<file path="src/rtl/instr_ctrl_pkg.sv">
// Shared types for the multi-cycle instruction controller: opcodes, FSM states,
// instruction classes and the IR field positions.
package instr_ctrl_pkg;

  typedef enum logic [3:0] {
    OP_NOP  = 4'h0,
    OP_ADD  = 4'h1,
    OP_SUB  = 4'h2,
    OP_AND  = 4'h3,
    OP_ORR  = 4'h4,
    OP_MOV  = 4'h5,
    OP_MUL  = 4'h6,
    OP_LDR  = 4'h7,
    OP_STR  = 4'h8,
    OP_B    = 4'h9,
    OP_BEQ  = 4'hA,
    OP_RSVB = 4'hB,
    OP_RSVC = 4'hC,
    OP_RSVD = 4'hD,
    OP_RSVE = 4'hE,
    OP_HALT = 4'hF
  } opcode_t;

  typedef enum logic [2:0] {
    S_FETCH  = 3'd0,
    S_DECODE = 3'd1,
    S_EXEC   = 3'd2,
    S_MEM    = 3'd3,
    S_WB     = 3'd4,
    S_HALT   = 3'd5
  } state_t;

  typedef enum logic [2:0] {
    CL_NOP  = 3'd0,
    CL_ALU  = 3'd1,
    CL_LDR  = 3'd2,
    CL_STR  = 3'd3,
    CL_BR   = 3'd4,
    CL_BEQ  = 3'd5,
    CL_HALT = 3'd6
  } iclass_t;

  localparam int OP_HI  = 31;
  localparam int OP_LO  = 28;
  localparam int RD_HI  = 27;
  localparam int RD_LO  = 24;
  localparam int RN_HI  = 23;
  localparam int RN_LO  = 20;
  localparam int RM_HI  = 19;
  localparam int RM_LO  = 16;
  localparam int RS_HI  = 15;
  localparam int RS_LO  = 12;
  localparam int IMM_HI = 3;
  localparam int IMM_LO = 0;

  typedef struct packed {
    state_t      state;
    logic        z;
    logic        illegal;
    logic [31:0] ir;
  } dbg_t;

endpackage

</file>
<file path="src/rtl/instr_ctrl_if.sv">
// Operand/writeback bus between the controller (master) and the register
// file / IMEM / ALU side (slave).
interface instr_ctrl_if;

  logic [31:0] IMEM_instr;
  logic [3:0]  PC_out;
  logic        ALU_Z;
  logic [3:0]  IR_ARn;
  logic [3:0]  IR_ARs;
  logic [3:0]  IR_ARm;
  logic [3:0]  mux_ARd_or_15;
  logic        CNTRL_write_en_ARd;
  logic [3:0]  PC_next;
  logic [3:0]  CNTRL_ALU_op;
  logic        CNTRL_sel_DMEM;
  logic        CNTRL_DMEM_we;
  logic        halted;
  logic        illegal;

  // No valid/ready pair: the bus runs on a fixed per-state schedule and the
  // write enable / DMEM strobe are the only qualifiers; addresses are valid
  // from DECODE through WB and the slave must accept every strobe it sees.
  modport master (
    input  IMEM_instr, PC_out, ALU_Z,
    output IR_ARn, IR_ARs, IR_ARm, mux_ARd_or_15, CNTRL_write_en_ARd,
           PC_next, CNTRL_ALU_op, CNTRL_sel_DMEM, CNTRL_DMEM_we, halted, illegal
  );

  modport slave (
    output IMEM_instr, PC_out, ALU_Z,
    input  IR_ARn, IR_ARs, IR_ARm, mux_ARd_or_15, CNTRL_write_en_ARd,
           PC_next, CNTRL_ALU_op, CNTRL_sel_DMEM, CNTRL_DMEM_we, halted, illegal
  );

endinterface

</file>
<file path="src/rtl/instr_decode.sv">
// Combinational opcode decode: instruction class, legality, ALU operation and
// whether the instruction updates the Z flag.
module instr_decode
  import instr_ctrl_pkg::*;
(
  input  logic [3:0] op,
  output iclass_t    iclass,
  output logic       legal,
  output logic [3:0] alu_op,
  output logic       z_update
);

  always_comb begin
    iclass   = CL_NOP;
    legal    = 1'b1;
    z_update = 1'b0;
    alu_op   = op;
    case (opcode_t'(op))
      OP_NOP: iclass = CL_NOP;
      OP_ADD, OP_SUB, OP_AND, OP_ORR, OP_MOV, OP_MUL: begin
        iclass   = CL_ALU;
        z_update = 1'b1;
      end
      OP_LDR:  iclass = CL_LDR;
      OP_STR:  iclass = CL_STR;
      OP_B:    iclass = CL_BR;
      OP_BEQ:  iclass = CL_BEQ;
      OP_HALT: iclass = CL_HALT;
      // Reserved opcodes run as NOP; the caller records them as illegal.
      default: legal = 1'b0;
    endcase
  end

endmodule

</file>
<file path="src/rtl/instr_ctrl.sv">
// Multi-cycle FETCH/DECODE/EXEC/MEM/WB controller: owns IR, Z and the sticky
// status flags and drives all register-file addressing and PC_next.
module instr_ctrl
  import instr_ctrl_pkg::*;
(
  input  logic        CLOCK_50,
  input  logic        RESET_N,
  instr_ctrl_if.master bus,
  output dbg_t        dbg
);

  state_t      state;
  logic [31:0] ir;
  logic        z_flag;
  logic        illegal_q;

  iclass_t     iclass;
  logic        legal;
  logic [3:0]  alu_op;
  logic        z_update;
  logic [3:0]  imm;
  logic [3:0]  pc_next;

  instr_decode u_decode (
    .op       (ir[OP_HI:OP_LO]),
    .iclass   (iclass),
    .legal    (legal),
    .alu_op   (alu_op),
    .z_update (z_update)
  );

  assign imm = ir[IMM_HI:IMM_LO];

  always_ff @(posedge CLOCK_50) begin
    if (!RESET_N) begin
      state     <= S_FETCH;
      ir        <= '0;
      z_flag    <= 1'b0;
      illegal_q <= 1'b0;
    end else begin
      case (state)
        S_FETCH: begin
          ir    <= bus.IMEM_instr;
          state <= S_DECODE;
        end
        S_DECODE: begin
          if (!legal) begin
            illegal_q <= 1'b1;
            state     <= S_FETCH;
          end else begin
            case (iclass)
              CL_NOP:  state <= S_FETCH;
              CL_HALT: state <= S_HALT;
              default: state <= S_EXEC;
            endcase
          end
        end
        S_EXEC: begin
          case (iclass)
            CL_LDR, CL_STR: state <= S_MEM;
            CL_ALU:         state <= S_WB;
            default:        state <= S_FETCH;
          endcase
        end
        S_MEM: state <= (iclass == CL_LDR) ? S_WB : S_FETCH;
        S_WB: begin
          if (z_update) z_flag <= bus.ALU_Z;
          state <= S_FETCH;
        end
        S_HALT:  state <= S_HALT;
        default: state <= S_FETCH;
      endcase
    end
  end

  // Reset is folded into the outputs so an aborted WB or MEM cycle never
  // commits, and R15 is loaded with 0 while reset is held.
  always_comb begin
    pc_next = bus.PC_out;
    if (!RESET_N) begin
      pc_next = 4'd0;
    end else begin
      case (state)
        S_FETCH: pc_next = bus.PC_out + 4'd1;
        S_EXEC: begin
          if (iclass == CL_BR) pc_next = imm;
          else if (iclass == CL_BEQ) pc_next = z_flag ? imm : bus.PC_out;
        end
        default: pc_next = bus.PC_out;
      endcase
    end
  end

  assign bus.IR_ARn             = ir[RN_HI:RN_LO];
  assign bus.IR_ARs             = ir[RS_HI:RS_LO];
  assign bus.IR_ARm             = ir[RM_HI:RM_LO];
  assign bus.mux_ARd_or_15      = ir[RD_HI:RD_LO];
  assign bus.CNTRL_ALU_op       = alu_op;
  assign bus.PC_next            = pc_next;
  assign bus.CNTRL_write_en_ARd = RESET_N && (state == S_WB);
  assign bus.CNTRL_DMEM_we      = RESET_N && (state == S_MEM) && (iclass == CL_STR);
  assign bus.CNTRL_sel_DMEM     = (state == S_WB) && (iclass == CL_LDR);
  assign bus.halted             = RESET_N && (state == S_HALT);
  assign bus.illegal            = illegal_q;

  assign dbg.state   = state;
  assign dbg.z       = z_flag;
  assign dbg.illegal = illegal_q;
  assign dbg.ir      = ir;

endmodule

</file>
<file path="src/flat_wrapper.sv">
// flat-port wrapper written by rule: the top's interface ports become plain ports
module instr_ctrl_flat import instr_ctrl_pkg::*;
  (CLOCK_50, RESET_N, dbg, bus_IMEM_instr, bus_PC_out, bus_ALU_Z, bus_IR_ARn, bus_IR_ARs, bus_IR_ARm, bus_mux_ARd_or_15, bus_CNTRL_write_en_ARd, bus_PC_next, bus_CNTRL_ALU_op, bus_CNTRL_sel_DMEM, bus_CNTRL_DMEM_we, bus_halted, bus_illegal);
  instr_ctrl_if bus_i ();
  input  logic CLOCK_50;
  input  logic RESET_N;
  output dbg_t dbg;
  input wire logic [$bits(bus_i.IMEM_instr)-1:0] bus_IMEM_instr;
  input wire logic [$bits(bus_i.PC_out)-1:0] bus_PC_out;
  input wire logic [$bits(bus_i.ALU_Z)-1:0] bus_ALU_Z;
  output wire logic [$bits(bus_i.IR_ARn)-1:0] bus_IR_ARn;
  output wire logic [$bits(bus_i.IR_ARs)-1:0] bus_IR_ARs;
  output wire logic [$bits(bus_i.IR_ARm)-1:0] bus_IR_ARm;
  output wire logic [$bits(bus_i.mux_ARd_or_15)-1:0] bus_mux_ARd_or_15;
  output wire logic [$bits(bus_i.CNTRL_write_en_ARd)-1:0] bus_CNTRL_write_en_ARd;
  output wire logic [$bits(bus_i.PC_next)-1:0] bus_PC_next;
  output wire logic [$bits(bus_i.CNTRL_ALU_op)-1:0] bus_CNTRL_ALU_op;
  output wire logic [$bits(bus_i.CNTRL_sel_DMEM)-1:0] bus_CNTRL_sel_DMEM;
  output wire logic [$bits(bus_i.CNTRL_DMEM_we)-1:0] bus_CNTRL_DMEM_we;
  output wire logic [$bits(bus_i.halted)-1:0] bus_halted;
  output wire logic [$bits(bus_i.illegal)-1:0] bus_illegal;
  assign bus_i.IMEM_instr = bus_IMEM_instr;
  assign bus_i.PC_out = bus_PC_out;
  assign bus_i.ALU_Z = bus_ALU_Z;
  assign bus_IR_ARn = bus_i.IR_ARn;
  assign bus_IR_ARs = bus_i.IR_ARs;
  assign bus_IR_ARm = bus_i.IR_ARm;
  assign bus_mux_ARd_or_15 = bus_i.mux_ARd_or_15;
  assign bus_CNTRL_write_en_ARd = bus_i.CNTRL_write_en_ARd;
  assign bus_PC_next = bus_i.PC_next;
  assign bus_CNTRL_ALU_op = bus_i.CNTRL_ALU_op;
  assign bus_CNTRL_sel_DMEM = bus_i.CNTRL_sel_DMEM;
  assign bus_CNTRL_DMEM_we = bus_i.CNTRL_DMEM_we;
  assign bus_halted = bus_i.halted;
  assign bus_illegal = bus_i.illegal;
  instr_ctrl u_core (.CLOCK_50(CLOCK_50), .RESET_N(RESET_N), .bus(bus_i), .dbg(dbg));
endmodule
</file>
<file path="config.mk">
export PLATFORM = asap7
export DESIGN_NAME = instr_ctrl_flat
export DESIGN_NICKNAME = d
export VERILOG_FILES = /design/src/rtl/instr_ctrl_pkg.sv /design/src/rtl/instr_ctrl_if.sv /design/src/rtl/instr_decode.sv /design/src/rtl/instr_ctrl.sv /design/src/flat_wrapper.sv
export SDC_FILE = /design/constraint.sdc
export NUM_CORES = 1
export LEC_CHECK = 0
export BUFFER_PORTS_ARGS = -buffer_cell BUFx2_ASAP7_75t_R
export CAP_MARGIN = 30
export CORE_ASPECT_RATIO = 1.5
export CORE_UTILIZATION = 52
export CORNER = TC
export DETAILED_ROUTE_END_ITERATION = 6
export PLACE_DENSITY = 0.87
export SETUP_SLACK_MARGIN = 20.0
export SYNTH_ARGS = -nofsm -noshare
export SYNTH_HDL_FRONTEND = slang
export SYNTH_SLANG_ARGS = --single-unit
</file>
<file path="constraint.sdc">
# times in ps, capacitances in fF
create_clock -name CLOCK_50 -period 640 [get_ports CLOCK_50]
set_clock_uncertainty 10 [all_clocks]
set_input_delay 0 -clock CLOCK_50 [delete_from_list [all_inputs] [get_ports CLOCK_50]]
set_output_delay 0 -clock CLOCK_50 [all_outputs]
set_load 10 [all_outputs]
</file>
<file path="asap7_excerpts/config.mk">
# Some lines of asap7/config.mk
# A value set with ?= is a default, which the design's own settings replace.
export DONT_USE_CELLS          = *x1p*_ASAP7* *xp*_ASAP7*
export DONT_USE_CELLS          += SDF* ICG*
export PLACE_DENSITY ?= 0.60
export MIN_ROUTING_LAYER       ?= M2
export MIN_CLK_ROUTING_LAYER   ?= M4
export MAX_ROUTING_LAYER       ?= M7
</file>
<file path="asap7_excerpts/tech.lef">
# Some lines of asap7/lef/asap7_tech_1x_201209.lef
LAYER M1
  TYPE ROUTING ;
  DIRECTION VERTICAL ;
  PITCH 0.036 ;
  WIDTH 0.018 ;
END M1
LAYER M2
  TYPE ROUTING ;
  DIRECTION HORIZONTAL ;
  WIDTH 0.018 ;
  PITCH 0.045 0.036 ;
END M2
LAYER M3
  TYPE ROUTING ;
  DIRECTION VERTICAL ;
  PITCH 0.036 ;
  WIDTH 0.018 ;
END M3
LAYER M4
  TYPE ROUTING ;
  DIRECTION HORIZONTAL ;
  PITCH 0.048 ;
  WIDTH 0.024 ;
END M4
LAYER M5
  TYPE ROUTING ;
  DIRECTION VERTICAL ;
  PITCH 0.048 ;
  WIDTH 0.024 ;
END M5
LAYER M6
  TYPE ROUTING ;
  DIRECTION HORIZONTAL ;
  PITCH 0.064 ;
  WIDTH 0.032 ;
END M6
LAYER M7
  TYPE ROUTING ;
  DIRECTION VERTICAL ;
  PITCH 0.064 ;
  WIDTH 0.032 ;
  TYPE ROUTING ;
  DIRECTION VERTICAL ;
END M7
# Some lines of asap7/lef/asap7sc7p5t_28_R_1x_220121a.lef
SITE asap7sc7p5t
  CLASS CORE ;
  SIZE 0.054 BY 0.270 ;
END asap7sc7p5t
</file>
<file path="asap7_excerpts/setRC.tcl">
# Some lines of asap7/setRC.tcl
# Resistance in kohm and capacitance in fF, per um of wire. Final timing uses extracted values instead.
set_layer_rc -layer M2 -resistance 4.62311E-02 -capacitance 1.84542E-01
set_layer_rc -layer M3 -resistance 3.63251E-02 -capacitance 1.53955E-01
set_layer_rc -layer M4 -resistance 2.03083E-02 -capacitance 1.89434E-01
set_layer_rc -layer M5 -resistance 1.93005E-02 -capacitance 1.71593E-01
set_layer_rc -layer M6 -resistance 1.18619E-02 -capacitance 1.76146E-01
set_layer_rc -layer M7 -resistance 1.25311E-02 -capacitance 1.47030E-01
set_wire_rc -signal -resistance 3.23151E-02 -capacitance 1.73323E-01
set_wire_rc -clock -resistance 5.13971E-02 -capacitance 1.44549E-01
</file>
<file path="asap7_excerpts/cells.lib">
/* Parts of the Liberty data used for synthesis and timing (excerpt, values as in the source). It
   holds, for a selection of cell families, the type with the most total area after synthesis of run
   1. It also covers part of the worst setup path after synthesis of run 1. Some of that path's arcs
   have their delay table, with only the index points near the path's slews and loads. All files
   have the units and conditions of the first. Other cells, attributes and tables are omitted. */
/* asap7/lib/NLDM/asap7sc7p5t_AO_RVT_TT_nldm_211120.lib.gz */
library (asap7sc7p5t_AO_RVT_TT_nldm_211120) {
  delay_model : table_lookup;
  capacitive_load_unit (1,ff);
  leakage_power_unit : "1pW";
  time_unit : "1ps";
  voltage_unit : "1V";
  input_threshold_pct_fall : 50;
  input_threshold_pct_rise : 50;
  nom_temperature : 25;
  nom_voltage : 0.7;
  output_threshold_pct_fall : 50;
  output_threshold_pct_rise : 50;
  slew_lower_threshold_pct_fall : 10;
  slew_lower_threshold_pct_rise : 10;
  slew_upper_threshold_pct_fall : 90;
  slew_upper_threshold_pct_rise : 90;
  operating_conditions (PVT_0P7V_25C) {
    process : 1;
    temperature : 25;
    voltage : 0.7;
  }
  lu_table_template (delay_template_7x7_x1) {
    variable_1 : input_net_transition;
    variable_2 : total_output_net_capacitance;
  }
  cell (AO21x2_ASAP7_75t_R) {
    area : 0.10206;
    pin (Y) {
      direction : output;
      function : "(A1 * A2) + (B)";
      max_capacitance : 92.16;
      timing () {
        related_pin : "A2";
        timing_sense : positive_unate;
        timing_type : combinational;
        cell_fall (delay_template_7x7_x1) {
          index_1 ("10, 20");
          index_2 ("1.44, 2.88");
          values ( \
            "24.9563, 28.4278", \
            "28.0026, 31.4617" \
          );
        }
      }
    }
    pin (A1) {
      direction : input;
      capacitance : 0.556339;
    }
    pin (A2) {
      direction : input;
      capacitance : 0.5718;
    }
    pin (B) {
      direction : input;
      capacitance : 0.572446;
    }
  }
}
/* asap7/lib/NLDM/asap7sc7p5t_INVBUF_RVT_TT_nldm_220122.lib.gz */
library (asap7sc7p5t_INVBUF_RVT_TT_nldm_211120) {
  lu_table_template (delay_template_7x7_x1) {
    variable_1 : input_net_transition;
    variable_2 : total_output_net_capacitance;
  }
  cell (BUFx2_ASAP7_75t_R) {
    area : 0.0729;
    leakage_power () {
      value : 136.426;
    }
    pin (Y) {
      direction : output;
      function : "A";
      max_capacitance : 92.16;
    }
    pin (A) {
      direction : input;
      capacitance : 0.534279;
    }
  }
  cell (INVx1_ASAP7_75t_R) {
    area : 0.04374;
    leakage_power () {
      value : 51.1588;
    }
    pin (Y) {
      direction : output;
      function : "!A";
      max_capacitance : 46.08;
    }
    pin (A) {
      direction : input;
      capacitance : 0.619928;
    }
  }
  cell (INVx4_ASAP7_75t_R) {
    area : 0.08748;
    pin (Y) {
      direction : output;
      function : "!A";
      max_capacitance : 184.32;
      timing () {
        related_pin : "A";
        timing_sense : negative_unate;
        timing_type : combinational;
        cell_fall (delay_template_7x7_x1) {
          index_1 ("40, 80");
          index_2 ("5.76, 11.52, 23.04");
          values ( \
            "17.405, 24.3913, 34.9901", \
            "23.0462, 32.7445, 46.9008" \
          );
        }
      }
    }
    pin (A) {
      direction : input;
      capacitance : 2.33645;
    }
  }
}
/* asap7/lib/NLDM/asap7sc7p5t_OA_RVT_TT_nldm_211120.lib.gz */
library (asap7sc7p5t_OA_RVT_TT_nldm_211120) {
  cell (OA211x2_ASAP7_75t_R) {
    area : 0.11664;
    leakage_power () {
      value : 158.446;
    }
    pin (Y) {
      direction : output;
      function : "(A1 * B * C) + (A2 * B * C)";
      max_capacitance : 92.16;
    }
    pin (A1) {
      direction : input;
      capacitance : 0.488092;
    }
    pin (A2) {
      direction : input;
      capacitance : 0.516908;
    }
    pin (B) {
      direction : input;
      capacitance : 0.393812;
    }
    pin (C) {
      direction : input;
      capacitance : 0.404454;
    }
  }
}
/* asap7/lib/NLDM/asap7sc7p5t_SEQ_RVT_TT_nldm_220123.lib */
library (asap7sc7p5t_SEQ_RVT_TT_nldm_220123) {
  lu_table_template (delay_template_7x7) {
    variable_1 : input_net_transition;
    variable_2 : total_output_net_capacitance;
  }
  cell (DFFHQNx1_ASAP7_75t_R) {
    area : 0.2916;
    leakage_power () {
      value : 229.737;
    }
    pin (QN) {
      direction : output;
      function : "IQN";
      max_capacitance : 46.08;
      timing () {
        related_pin : "CLK";
        timing_sense : non_unate;
        timing_type : rising_edge;
        cell_rise (delay_template_7x7) {
          index_1 ("5, 10");
          index_2 ("2.88, 5.76, 11.52");
          values ( \
            "59.6949, 73.0025, 96.6372", \
            "61.4278, 74.7336, 98.3684" \
          );
        }
      }
    }
    pin (CLK) {
      direction : input;
      capacitance : 0.474736;
    }
    pin (D) {
      direction : input;
      capacitance : 0.558822;
    }
    ff (IQN,IQNN) {
      clocked_on : "CLK";
      next_state : "!D";
    }
  }
}
/* asap7/lib/NLDM/asap7sc7p5t_SIMPLE_RVT_TT_nldm_211120.lib.gz */
library (asap7sc7p5t_SIMPLE_RVT_TT_nldm_211120) {
  lu_table_template (delay_template_7x7_x1) {
    variable_1 : input_net_transition;
    variable_2 : total_output_net_capacitance;
  }
  cell (NAND2x1_ASAP7_75t_R) {
    area : 0.08748;
    leakage_power () {
      value : 91.2355;
    }
    pin (Y) {
      direction : output;
      function : "(!A) + (!B)";
      max_capacitance : 46.08;
    }
    pin (A) {
      direction : input;
      capacitance : 0.990183;
    }
    pin (B) {
      direction : input;
      capacitance : 0.990331;
    }
  }
  cell (OR3x1_ASAP7_75t_R) {
    area : 0.08748;
    pin (Y) {
      direction : output;
      function : "(A) + (B) + (C)";
      max_capacitance : 46.08;
      timing () {
        related_pin : "B";
        timing_sense : positive_unate;
        timing_type : combinational;
        cell_fall (delay_template_7x7_x1) {
          index_1 ("10, 20, 40, 80");
          index_2 ("1.44, 2.88, 5.76");
          values ( \
            "32.1562, 38.094, 48.3869", \
            "34.5532, 40.4876, 50.7821", \
            "39.0772, 45.0603, 55.3883", \
            "46.0072, 52.2006, 62.8343" \
          );
        }
      }
    }
    pin (A) {
      direction : input;
      capacitance : 0.591509;
    }
    pin (B) {
      direction : input;
      capacitance : 0.553062;
    }
    pin (C) {
      direction : input;
      capacitance : 0.553348;
    }
  }
}
</file>
======== Use of the excerpt's cells after synthesis of run 1 ========
instances and area
  cell                           count  area of all instances (µm²)
  DFFHQNx1                       37     10.789
  OA211x2                        35     4.082
  NAND2x1                        38     3.324
  BUFx2                          29     2.114
  INVx1                          35     1.531
  OR3x1                          7      0.612
  INVx4                          2      0.175
  AO21x2                         1      0.102
  types not in the excerpt (19)  60     6.532
  total                          244    29.262

======== Slew, load and delay along the worst setup path after synthesis of run 1 ========
No wires, ideal clock.
launch
  path kind ............................... reg-to-output
  clock arrival at the launching flip-flop .. 0.0 ps
arcs
  cell      timing arc  edges       input slew (ps)  fanout  output load (fF)  cell delay (ps)  output arrival (ps)
  DFFHQNx1  CLK->QN     rise->rise  0.0              5       5.05              68.0             68.0
  INVx4     A->Y        rise->fall  55.0             4       12.04             28.1             96.1
  OR3x1     B->Y        fall->fall  32.1             2       1.53              37.7             133.8
  AO21x2    A2->Y       fall->fall  18.0             4       2.13              29.0             162.8
  AND4x1    D->Y        fall->fall  13.8             1       0.55              18.5             181.3
  OR4x1     C->Y        fall->fall  8.1              1       10.00             72.8             254.1
end of the path
  data arrival time ....................... 254.1 ps
  required time ........................... 630.0 ps
  slack ................................... 375.9 ps

==> key figures, run 1 <==
GRT
  • Maximum number of pins on one net before global-route repair: 47
  • Wire length of the first global-routing pass: 1190 um
  • Via count of the first global-routing pass: 2841
  • Total global routing track utilization: 0.102
  • Total gr overflow: 0

Synth
  • Number of synthesized register bits: 37
  • Cell types with the largest area share after synthesis: DFFHQNx1_ASAP7_75t_R (37%), OA211x2_ASAP7_75t_R (14%), NAND2x1_ASAP7_75t_R (11%)
  • Post-synthesis average cell area: 0.120 sq um
  • Area leader, netlist: DFFHQNx1_ASAP7_75t_R
  • Post-synth cell types: 27
  • Net Count, Synth: 283
  • Area of the mapped netlist: 29.3 sq um
  • Area fraction of the dominant cell type after synthesis: 0.369
  • Gate count of the mapped netlist: 244
  • Register area share after synthesis: 0.369
  • Synth Warn #: 1

STA
  • Period utilization: 0.592
  • Top achievable clock speed: 2640 MHz
  • Slew of the pin with the lowest slew margin: 139 ps
  • Setup repair after global routing missed its margin: no
  • Post-route minimum period: 379 ps
  • Worst slew margin relative to its limit: 0.567
  • Final setup violation count: 0
  • Fin. max-slew vios: 0
  • Setup TNS: 0 ps
  • Fin. Hold Viols: 0
  • Final WS setup: 261 ps

Layout
  • Number of diodes added for antenna fixing: 0
  • Multi-input gate area in the final layout: 13.0 sq um
  • Number of nets in the finished design: 456
  • Area added between synthesis and finish: 49.5%
  • Final std cell area, no fill: 43.7 sq um
  • Share of cells above drive strength 1: 0.653
  • Area used by sequential logic in the layout: 10.8 sq um
  • Fill cell instance count of the final layout: 240

Run status
  • Result of the run: finished clean

Power
  • Net switching share of the total power: 0.457
  • Cell area power density: 7670 nW/um^2
  • Cell internal power dissipation: 0.000182 W
  • Worst vdd rail ir drop: 1700 uV
  • Leakage Power: 38.7 nW
  • Net Sw Power: 0.000153 W
  • Comb pwr share: 0.524
  • Clock share of power: 0.181
  • Reg power frac: 0.295

Place
  • DP HPWL: 457 um
  • Post-Place Worst Slack: 301 ps
  • Port-buffer cells: 104
  • Final weighted congestion of routability-driven global placement: 0.536
  • Instance area after placement: 35.3 sq um

Clocking
  • Post-CTS sizing: 0
  • Worst skew pair latency: 54 ps
  • Root buf cell: BUFx2_ASAP7_75t_R
  • Clock tree from TritonCTS: built
  • H-tree Lvls: 2
  • Number of buffers created by CTS: 5
  • Number of buffers added to fix hold violations after cts: 99
  • Max clock buf depth: 2
  • Number of sinks handled by clock tree synthesis: 37
  • Total setup buffers inserted after CTS: 0
  • CTS clk-pin slew, worst paths: 38 ps

Setup path
  • Peak fanout along the critical path: 33
  • Arrival time of data at the critical path endpoint: 369 ps
  • Critical setup path kind: reg -> out
  • Data required time of the critical path: 630 ps
  • Crit path capture type: output pin
  • Kind of launch point of the worst setup path: register
  • Slack of the worst reg-to-reg path: 268 ps

Route
  • Number of antenna-violating nets in the routed design: 0
  • Count of routing violations after the opening detailed-route iteration: 58
  • Average via count per standard cell: 5.82
  • Routed vias: 2818
  • Total detailed-routing wirelength: 748 um
  • DR DRC count: 0
  • M3 Routed Length: 380 um
  • Length of routed wiring on M2: 233 um
  • Detailed Routing Iterations Pass 1: 3
  • Detail Route M4 WL: 78 um
  • Drt wl/cell: 1.55 um

Floorplan
  • Die extent in x: 8.12 um
  • Die outline area: 90.9 sq um
  • Top-Level Pins: 105
  • Placeable core region: 53.9 sq um
  • Number of standard-cell rows in the floorplan: 33
  • Starting utilization of the core area: 0.543
  • Die Height: 11.2 um

Worst hold path
  • Hold Path Class: in -> reg

Job
  • Max-cap violation count: 0
layout make-up:
cell class                      instances  share of cell area
Inverter                               40              0.0430
Timing Repair Buffer                  204               0.340
Multi-Input combinational cell        129               0.298
Sequential cell                        37               0.247
Tap cell                               66              0.0440
Clock buffer                            8              0.0277
layer usage:
metal  global-route usage  up-vias  part of all wire
M3                  0.219      190              0.51
M4                 0.0448       64              0.10
M2                  0.180     1433              0.31
M7                      0        -                 0
M5                 0.0509        0             0.075
M1                      -     1131                 -
M6                      0        0                 0
critical path, stage by stage (launching register included):
cell                  delay (ps)
DFFHQNx1_ASAP7_75t_R          89
NAND2x2_ASAP7_75t_R           32
OR2x2_ASAP7_75t_R             77
NOR2x1_ASAP7_75t_R            24
AO21x1_ASAP7_75t_R            27
OA31x2_ASAP7_75t_R            24
BUFx2_ASAP7_75t_R             37
worst paths after layout:
| check | endpoint | cells past startpoint | start |
|---|---|---|---|
| setup / recovery | bus_PC_next[0] | 6 | u_core.state[2]$_SDFF_PN0_ |
| hold reg to reg | u_core.bus.illegal$_SDFFE_PN0P_ | 2 | u_core.bus.illegal$_SDFFE_PN0P_ |
| setup reg to reg | u_core.ir[15]$_SDFFE_PN0P_ | 6 | u_core.state[2]$_SDFF_PN0_ |
| hold / removal | u_core.bus.illegal$_SDFFE_PN0P_ | 2 | RESET_N |
stage by stage:
stage	total power, W	hold WS, ps	std cells	utilization
6_report	0.000335	11.0	484	0.812
5_1_grt	0.000343	9.84	484	0.812
4_1_cts	0.000333	4.26	484	0.812
3_5_place_dp	0.000258	25.9	377	0.655
3_3_place_gp	0.000257	25.7	377	0.655
2_1_floorplan	0.000243	9.40	244	-
state kept, by name (all words and copies together), names as in the netlist:
register,flops
u_core.ir,32
u_core.z_flag,1
u_core.state,3
u_core.bus.illegal,1
power groups by stage:
stage           Clock, W  Combinational, W  Sequential [W]
3_5_place_dp           0          0.000156        0.000102
5_1_grt        0.0000627          0.000181       0.0000998
4_1_cts        0.0000605          0.000174       0.0000988
2_1_floorplan          0          0.000145       0.0000983
3_3_place_gp           0          0.000155        0.000102
6_report       0.0000607          0.000176       0.0000991
Yosys cell counts, drive strengths merged:
master	instances
BUF	38
AO221	1
OR5	1
AO21	5
AOI211	1
DFFHQN	37
AND4	6
OA211	35
NAND2	39
OR4	1
AND3	7
AOI21	1
OA31	1
NOR2	4
AND2	5
OR2	3
OR3	7
OA21	9
INV	40
AND5	3
layout by cell type, fill, tap and decap left out:
master                synthesis  final
INVx4_ASAP7_75t_R             2      2
OA211x2_ASAP7_75t_R          35     35
OR3x1_ASAP7_75t_R             7      7
AO21x1_ASAP7_75t_R            4      4
NOR2x1_ASAP7_75t_R            4      4
BUFx24_ASAP7_75t_R            0      1
DFFHQNx1_ASAP7_75t_R         37     37
AO21x2_ASAP7_75t_R            1      1
AO221x2_ASAP7_75t_R           1      1
NAND2x2_ASAP7_75t_R           1      1
OA31x2_ASAP7_75t_R            1      1
BUFx10_ASAP7_75t_R            0      2
OR5x1_ASAP7_75t_R             1      1
OR2x2_ASAP7_75t_R             3      3
OR4x1_ASAP7_75t_R             1      1
NAND2x1_ASAP7_75t_R          38     38
AOI21x1_ASAP7_75t_R           1      1
AND4x1_ASAP7_75t_R            6      6
INVx1_ASAP7_75t_R            35     35
BUFx3_ASAP7_75t_R             2      1
AOI211x1_ASAP7_75t_R          1      1
AND2x2_ASAP7_75t_R            5      5
INVx2_ASAP7_75t_R             3      3
OA21x2_ASAP7_75t_R            9      9
AND5x1_ASAP7_75t_R            3      3
BUFx2_ASAP7_75t_R            29    208
AND3x1_ASAP7_75t_R            7      7
cell families after synthesis:
logic type	count (synthesis)	share of synthesized area
buffers and inverters	78	0.185
AND/OR/NAND/NOR	76	0.237
AO/OA/AOI/OAI	53	0.209
flip-flops	37	0.369
(Power assumes the default switching activity.)
==> inputs of run 2 (changes only) <==
--- a/config.mk
+++ b/config.mk
@@ -5,13 +5,14 @@
 export SDC_FILE = /design/constraint.sdc
 export NUM_CORES = 1
 export LEC_CHECK = 0
+export ABC_AREA = 1
 export BUFFER_PORTS_ARGS = -buffer_cell BUFx2_ASAP7_75t_R
 export CAP_MARGIN = 30
 export CORE_ASPECT_RATIO = 1.5
-export CORE_UTILIZATION = 52
+export CORE_UTILIZATION = 44
 export CORNER = TC
 export DETAILED_ROUTE_END_ITERATION = 6
-export PLACE_DENSITY = 0.87
+export PLACE_DENSITY = 0.78
 export SETUP_SLACK_MARGIN = 20.0
 export SYNTH_ARGS = -nofsm -noshare
 export SYNTH_HDL_FRONTEND = slang
==> constraint.sdc (replaced) <==
# times in ps, capacitances in fF
create_clock -name CLOCK_50 -period 320 [get_ports CLOCK_50]
set_clock_uncertainty 10 [all_clocks]
set_input_delay 0 -clock CLOCK_50 [delete_from_list [all_inputs] [get_ports CLOCK_50]]
set_output_delay 0 -clock CLOCK_50 [all_outputs]
set_load 10 [all_outputs]
==> key figures, run 2 <==
Route
  • Drt wl/cell: 1.45 um (-6.4%)
  • DR DRC count: 0 (unchanged)
  • Detail Route M4 WL: 66 um (-15%)
  • Routed vias: 2843 (+0.89%)
  • Detailed Routing Iterations Pass 1: 2 (-1)
  • M3 Routed Length: 392 um (+3.2%)
  • Average via count per standard cell: 5.43 (-6.8%)
  • Max layer used: M5
  • Length of routed wiring on M2: 245 um (+5.2%)
  • Total detailed-routing wirelength: 758 um (+1.3%)
  • Number of antenna-violating nets in the routed design: 0 (unchanged)
  • Count of routing violations after the opening detailed-route iteration: 16 (-72%)

Layout
  • Register bank with the most flops: u_core.ir
  • Number of flip-flops in the largest register: 32 (unchanged)
  • Area added between synthesis and finish: 55.6%
  • Most common cell after layout, fill and taps aside: BUFx2_ASAP7_75t_R
  • Number of diodes added for antenna fixing: 0 (unchanged)
  • Fill cell instance count of the final layout: 357 (+49%)
  • Top flop regs: u_core.ir: 32 flops, u_core.state: 3 flops
  • Most frequent cells in the layout: BUFx2_ASAP7_75t_R (208), OA21x2_ASAP7_75t_R (66), INVx1_ASAP7_75t_R (44), DFFHQNx1_ASAP7_75t_R (35), BUFx3_ASAP7_75t_R (15)
  • Final std cell area, no fill: 46.6 sq um (+6.5%)
  • Number of nets in the finished design: 488 (+7.0%)
  • Share of cells above drive strength 1: 0.691 (+0.0380)

Setup path
  • Slack of the worst reg-to-reg path: 47 ps (-220 ps)
  • Reg2Reg Launch Point: u_core.state[1]$_SDFF_PN0_
  • Cell family with most CP delay: buffers and inverters
  • Critical setup path kind: reg -> out
  • Maximum cell stage delay along the critical path: 72 ps (-17 ps)
  • Endpoint of the most critical register-to-register path: u_core.ir[9]$_SDFFE_PN0P_
  • Kind of launch point of the worst setup path: register
  • Crit path capture type: output pin
  • Data required time of the critical path: 310 ps (-320 ps)
  • Master of the slowest instance on the critical path: DFFHQNx2_ASAP7_75t_R
  • Peak fanout along the critical path: 4 (-88%)
  • Launch point of the worst path: u_core.state[2]$_SDFF_PN0_
  • Arrival time of data at the critical path endpoint: 277 ps (-91 ps)
  • Count of cells along the worst register-to-register path: 6 (unchanged)
  • CP cell instances: BUFx3 -> INVx1 -> AND3x1 -> AND2x2 -> BUFx2
  • Count of buffering cells on the critical path with inverters included: 3 (+2)

Floorplan
  • Number of standard-cell rows in the floorplan: 37 (+12%)
  • Die extent in x: 8.74 um (+7.5%)
  • Starting utilization of the core area: 0.448 (-0.0953)
  • Die Height: 12.1 um (+8.2%)
  • Placeable core region: 66.9 sq um (+24%)
  • Top-Level Pins: 105 (unchanged)
  • Die outline area: 106 sq um (+16%)

Place
  • DP HPWL: 499 um (+9.2%)
  • Port-buffer cells: 104 (unchanged)
  • Final weighted congestion of routability-driven global placement: 0.559 (+4.3%)
  • Instance area after placement: 37.0 sq um (+4.9%)

Clocking
  • Clock tree from TritonCTS: built
  • Number of buffers created by CTS: 5 (unchanged)
  • Worst skew pair latency: 52 ps (-2 ps)
  • Number of sinks handled by clock tree synthesis: 37 (unchanged)
  • Max clock buf depth: 2 (unchanged)
  • Root buf cell: BUFx2_ASAP7_75t_R
  • H-tree Lvls: 2 (unchanged)
  • CTS clk-pin slew, worst paths: 34 ps (-4 ps)

Run status
  • Result of the run: finished clean

STA
  • Setup repair after global routing missed its margin: yes
  • Final setup violation count: 0 (unchanged)
  • Post-route minimum period: 287 ps
  • Worst slew margin relative to its limit: 0.731 (+0.164)
  • Top achievable clock speed: 3480 MHz
  • Fin. Hold Viols: 0 (unchanged)
  • Setup TNS: 0 ps (unchanged)
  • Period utilization: 0.898
  • Fin. max-slew vios: 0 (unchanged)
  • Slew of the pin with the lowest slew margin: 86.2 ps (-52.4 ps)

Synth
  • Register area share after synthesis: 0.360 (-0.00844)
  • Dominant synthesized flop cell: DFFHQNx1_ASAP7_75t_R
  • Most used standard cell by instance count after synthesis: OA21x2_ASAP7_75t_R
  • Cell types with the largest area share after synthesis: DFFHQNx1_ASAP7_75t_R (36%), OA21x2_ASAP7_75t_R (22%), INVx1_ASAP7_75t_R (6.4%)
  • Area leader, netlist: DFFHQNx1_ASAP7_75t_R
  • Number of synthesized register bits: 37 (unchanged)
  • Gate count of the mapped netlist: 255 (+4.5%)
  • FFs w/ async S/R, synth: 0 (unchanged)
  • Net Count, Synth: 294 (+3.9%)
  • Area fraction of the dominant cell type after synthesis: 0.360 (-0.00844)
  • Post-synthesis average cell area: 0.117 sq um (-2.1%)
  • Post-synth cell types: 21 (-22%)
  • Synth Warn #: 1 (unchanged)
  • Area of the mapped netlist: 29.9 sq um (+2.3%)
  • Top cell types by occurrence after synthesis: OA21x2_ASAP7_75t_R (66), INVx1_ASAP7_75t_R (44), DFFHQNx1_ASAP7_75t_R (37)

Worst hold path
  • Endpoint with the worst hold slack: u_core.ir[30]$_SDFFE_PN0P_
  • Critical hold path startpoint: bus_IMEM_instr[30]
  • Hold-critical path depth: 5 (+3)
  • Hold Path Class: in -> reg

GRT
  • Wire length of the first global-routing pass: 1230 um (+3.3%)
  • Via count of the first global-routing pass: 2914 (+2.6%)
  • Total global routing track utilization: 0.0902 (-0.0113)
  • Maximum number of pins on one net before global-route repair: 34 (-28%)
  • Total gr overflow: 0 (unchanged)

Power
  • Cell area power density: 14800 nW/um^2 (+94%)
  • Worst vdd rail ir drop: 3160 uV (+85%)
  • Leakage Power: 42.4 nW (+9.6%)

Job
  • Max-cap violation count: 0 (unchanged)
[run 2: cell types whose count changed in the layout (fill, tap and decap cells not counted), moves of 4 or more]
cell                 delta
AOI21x1_ASAP7_75t_R    +13
NAND2x1_ASAP7_75t_R    -26
AND4x1_ASAP7_75t_R      -5
OA21x2_ASAP7_75t_R     +57
BUFx3_ASAP7_75t_R      +14
OR3x1_ASAP7_75t_R       -7
OA211x2_ASAP7_75t_R    -35
NOR2x1_ASAP7_75t_R      +6
AO21x1_ASAP7_75t_R      +5
OAI21x1_ASAP7_75t_R     +6
NOR2x2_ASAP7_75t_R      +4
INVx1_ASAP7_75t_R       +9
[run 2: logic make-up after synthesis]
logic type             synth area share
XOR/XNOR                        0.00536
flip-flops                        0.360
AO/OA/AOI/OAI                     0.329
buffers and inverters             0.173
AND/OR/NAND/NOR                   0.132
[run 2: where the power goes]
part | switching [W] | internal, W | leakage, nW | total (W)
logic | 0.000269 | 0.000144 | 32.9 | 0.000413
registers | 0.0000120 | 0.000177 | 8.50 | 0.000189
clock network | 0.0000452 | 0.0000450 | 1.02 | 0.0000902
[run 2: area by class of cell]
cell class,instances,area (sq um),area share
well taps,74,2.16,0.0463
multi-input cells,136,14.0,0.301
flip-flops and latches,37,10.8,0.232
repair buffers,220,16.4,0.353
inverters,49,2.29,0.0491
clock buffers,8,0.846,0.0181
[run 2: metal layers]
layer	GRT usage	vias up
M1	-	1175
M2	0.156	1429
M3	0.198	175
M4	0.0400	64
M5	0.0461	0
M6	0	0
M7	0	-
[run 2: worst register-to-register path: stages (launching register included)]
cell,delay (ps)
DFFHQNx1_ASAP7_75t_R,74
INVx2_ASAP7_75t_R,23
NOR2x2_ASAP7_75t_R,19
BUFx3_ASAP7_75t_R,49
OA21x2_ASAP7_75t_R,47
OA21x2_ASAP7_75t_R,22
BUFx2_ASAP7_75t_R,18
[run 2: repair_timing]
action                                 CTS  global route
gates resized for setup                  5             8
setup endpoints to repair                4             5
setup buffers                            4             6
hold buffers                            99             4
endpoints found under the hold margin   33             4
pin swaps                                1             3
[run 2: worst max-delay path by stage]
| stage | to | slack, ps | cells after the start |
|---|---|---|---|
| 4_1_cts | bus_PC_next[2] | 20 | 7 |
| 5_1_grt | bus_PC_next[0] | 19 | 7 |
| 2_1_floorplan | bus_CNTRL_sel_DMEM | 57 | 3 |
| 3_5_place_dp | u_core.ir[28]$_SDFFE_PN0P_ | 60 | 5 |
| 6_report | bus_CNTRL_write_en_ARd | 33 | 5 |
| 3_3_place_gp | u_core.ir[25]$_SDFFE_PN0P_ | 62 | 5 |
[run 2: per-stage QoR]
step                setup WS [ps]  hold WS (ps)  instances  utilization  power [W]
global placement             62.4          17.3        403        0.554   0.000552
global route                 19.0         0.503        524        0.697   0.000712
CTS                          19.7          1.43        514        0.682   0.000683
detailed placement           60.1          17.5        403        0.554   0.000554
finish                       32.6          5.13        524        0.697   0.000692
floorplan                    57.4         0.839        255            -   0.000515
==> inputs of run 3 (changes only) <==
--- a/config.mk
+++ b/config.mk
@@ -12,7 +12,7 @@
 export CORE_UTILIZATION = 44
 export CORNER = TC
 export DETAILED_ROUTE_END_ITERATION = 6
-export PLACE_DENSITY = 0.78
+export PLACE_DENSITY = 0.74
 export SETUP_SLACK_MARGIN = 20.0
 export SYNTH_ARGS = -nofsm -noshare
 export SYNTH_HDL_FRONTEND = slang
==> key figures, run 3 (synthesized netlist as in run 2, its figures left out) <==
GRT
  • Wire length of the first global-routing pass: 1220 um (-0.81%)
  • Total gr overflow: 0 (unchanged)
  • Maximum number of pins on one net before global-route repair: 34 (unchanged)
  • Total global routing track utilization: 0.0888 (-0.00141)
  • Via count of the first global-routing pass: 2902 (-0.41%)

STA
  • Post-route minimum period: 287 ps (-0.702 ps)
  • Worst slew margin relative to its limit: 0.703 (-0.0273)
  • Final setup violation count: 0 (unchanged)
  • Fin. max-slew vios: 0 (unchanged)
  • Setup TNS: 0 ps (unchanged)
  • Setup repair after global routing missed its margin: no
  • Period utilization: 0.896 (-0.00219)
  • Top achievable clock speed: 3490 MHz (+0.24%)
  • Fin. Hold Viols: 0 (unchanged)
  • Slew of the pin with the lowest slew margin: 94.9 ps (+8.73 ps)

Setup path
  • Critical setup path kind: reg -> out
  • Crit path capture type: output pin
  • Cell repeated most along the worst path: NOR2x2_ASAP7_75t_R
  • Data required time of the critical path: 310 ps (about the same)
  • Kind of launch point of the worst setup path: register
  • Arrival time of data at the critical path endpoint: 277 ps (about the same)
  • Peak fanout along the critical path: 6 (+2)
  • Master of the slowest instance on the critical path: DFFHQNx1_ASAP7_75t_R
  • CP cell instances: INVx4 -> NOR2x2 -> NAND2x1 -> NOR2x2 -> AO21x1 -> OAI21x1 -> INVx1 -> BUFx4f
  • Maximum cell stage delay along the critical path: 65 ps (-6 ps)

Route
  • DR DRC count: 0 (unchanged)
  • Number of antenna-violating nets in the routed design: 0 (unchanged)
  • Drt wl/cell: 1.43 um (-0.92%)
  • Count of routing violations after the opening detailed-route iteration: 13 (-3)
  • Detailed Routing Iterations Pass 1: 2 (unchanged)
  • Total detailed-routing wirelength: 751 um (-0.92%)
  • Routed vias: 2817 (-0.91%)
  • Average via count per standard cell: 5.38 (-0.91%)

Layout
  • Top flop regs: u_core.ir: 32 flops, u_core.state: 3 flops
  • Number of diodes added for antenna fixing: 0 (unchanged)
  • Fill cell instance count of the final layout: 348 (-2.5%)
  • Most common cell after layout, fill and taps aside: BUFx2_ASAP7_75t_R
  • Number of nets in the finished design: 489 (+0.20%)
  • Number of standard cells in the layout, taps in and fillers out: 524 (unchanged)
  • Register bank with the most flops: u_core.ir
  • Final std cell area, no fill: 46.3 sq um (-0.63%)
  • Area added between synthesis and finish: 54.6%
  • Number of flip-flops in the largest register: 32 (unchanged)
  • Most frequent cells in the layout: BUFx2_ASAP7_75t_R (205), OA21x2_ASAP7_75t_R (66), INVx1_ASAP7_75t_R (44), DFFHQNx1_ASAP7_75t_R (35), BUFx3_ASAP7_75t_R (21)
  • Share of cells above drive strength 1: 0.691 (unchanged)

Place
  • Final weighted congestion of routability-driven global placement: 0.538 (-3.8%)
  • Instance area after placement: 37.0 sq um (unchanged)
  • DP HPWL: 502 um (+0.50%)
  • Port-buffer cells: 104 (unchanged)
  • Cells after DPL: 403 (unchanged)

Clocking
  • CTS clk-pin slew, worst paths: 33 ps (about the same)
  • H-tree Lvls: 2 (unchanged)
  • Max clock buf depth: 2 (unchanged)
  • Root buf cell: BUFx2_ASAP7_75t_R
  • Number of buffers created by CTS: 5 (unchanged)
  • Worst skew pair latency: 53 ps (about the same)
  • Number of sinks handled by clock tree synthesis: 37 (unchanged)
  • Clock tree from TritonCTS: built

Floorplan
  • Die Height: 12.1 um (unchanged)
  • Starting utilization of the core area: 0.448 (unchanged)
  • Top-Level Pins: 105 (unchanged)
  • Die extent in x: 8.74 um (unchanged)
  • Placeable core region: 66.9 sq um (unchanged)
  • Number of standard-cell rows in the floorplan: 37 (unchanged)
  • Die outline area: 106 sq um (unchanged)

Power
  • Cell area power density: 14500 nW/um^2 (-2.6%)
  • Worst vdd rail ir drop: 3440 uV (+9.0%)
  • Leakage Power: 42.0 nW (-0.88%)

Run status
  • Result of the run: finished clean

Job
  • Max-cap violation count: 0 (unchanged)

Worst hold path
  • Hold Path Class: in -> reg
-- run 3: cell count changes in the layout (fill, tap and decap cells not counted) --
cell,before,now
BUFx10_ASAP7_75t_R,2,0
BUFx2_ASAP7_75t_R,208,205
BUFx3_ASAP7_75t_R,15,21
BUFx4f_ASAP7_75t_R,1,2
BUFx6f_ASAP7_75t_R,2,0
INVx2_ASAP7_75t_R,2,3
INVx3_ASAP7_75t_R,1,0
-- run 3: critical path: cells and delay by family (launching register included) --
kind / cells / cell delay [ps]
simple gates: 3 / 58
compound gates: 2 / 40
flops: 1 / 65
buf+inv: 3 / 56
-- run 3: path summary, 6_finish.rpt --
kind,start,endpoint,slack (ps),cells after the start
worst min-delay path,bus_IMEM_instr[31],u_core.ir[31]$_SDFFE_PN0P_,5,5
worst max register to register,u_core.state[1]$_SDFF_PN0_,u_core.ir[23]$_SDFFE_PN0P_,44,6
worst max-delay path,u_core.ir[30]$_SDFFE_PN0P_,bus_PC_next[1],33,8
worst min register to register,u_core.z_flag$_SDFFE_PN0P_,u_core.z_flag$_SDFFE_PN0P_,57,2
-- run 3: timing repair --
action | 4_1_cts | 5_1_grt
hold buffers | 100 | 0
endpoints found under the hold margin | 34 | 0
setup endpoints to repair | 4 | 5
gates resized for setup | 3 | 7
setup buffers | 8 | 6
gates cloned | 0 | 0
pin swaps | 1 | 1
-- run 3: cell type report --
type / count / area [sq um] / area share
clock buffer: 7 / 0.554 / 0.0120
tap: 74 / 2.16 / 0.0466
timing repair buffer: 221 / 16.5 / 0.355
inverter: 49 / 2.27 / 0.0491
multi-input combinational: 136 / 14.0 / 0.303
sequential: 37 / 10.8 / 0.234
-- run 3: through the flow --
step	total power (W)	worst slack, ps	util	hold WS (ps)
detailed placement	0.000553	60.6	0.554	17.4
global route	0.000689	20.0	0.692	1.49
global placement	0.000552	64.0	0.554	17.3
finish	0.000669	33.3	0.692	4.85
CTS	0.000662	20.3	0.683	3.15
floorplan	0.000515	57.4	-	0.839
-- run 3: report_power, final --
part            total, W  leakage (nW)  internal, W  switching, W
sequential      0.000188          8.50     0.000177     0.0000117
clock          0.0000682         0.546    0.0000247     0.0000435
combinational   0.000413          33.0     0.000144      0.000269
total           0.000669          42.0     0.000346      0.000324
-- run 3: per-layer routing --
| layer | vias up | wire (um) | share of wire | GRT usage |
|---|---|---|---|---|
| M5 | 0 | 43 | 0.057 | 0.0386 |
| M6 | 0 | 0 | 0 | 0 |
| M4 | 54 | 88 | 0.12 | 0.0494 |
| M2 | 1418 | 238 | 0.32 | 0.153 |
| M3 | 169 | 380 | 0.51 | 0.192 |
| M1 | 1176 | - | - | - |
| M7 | - | 0 | 0 | 0 |
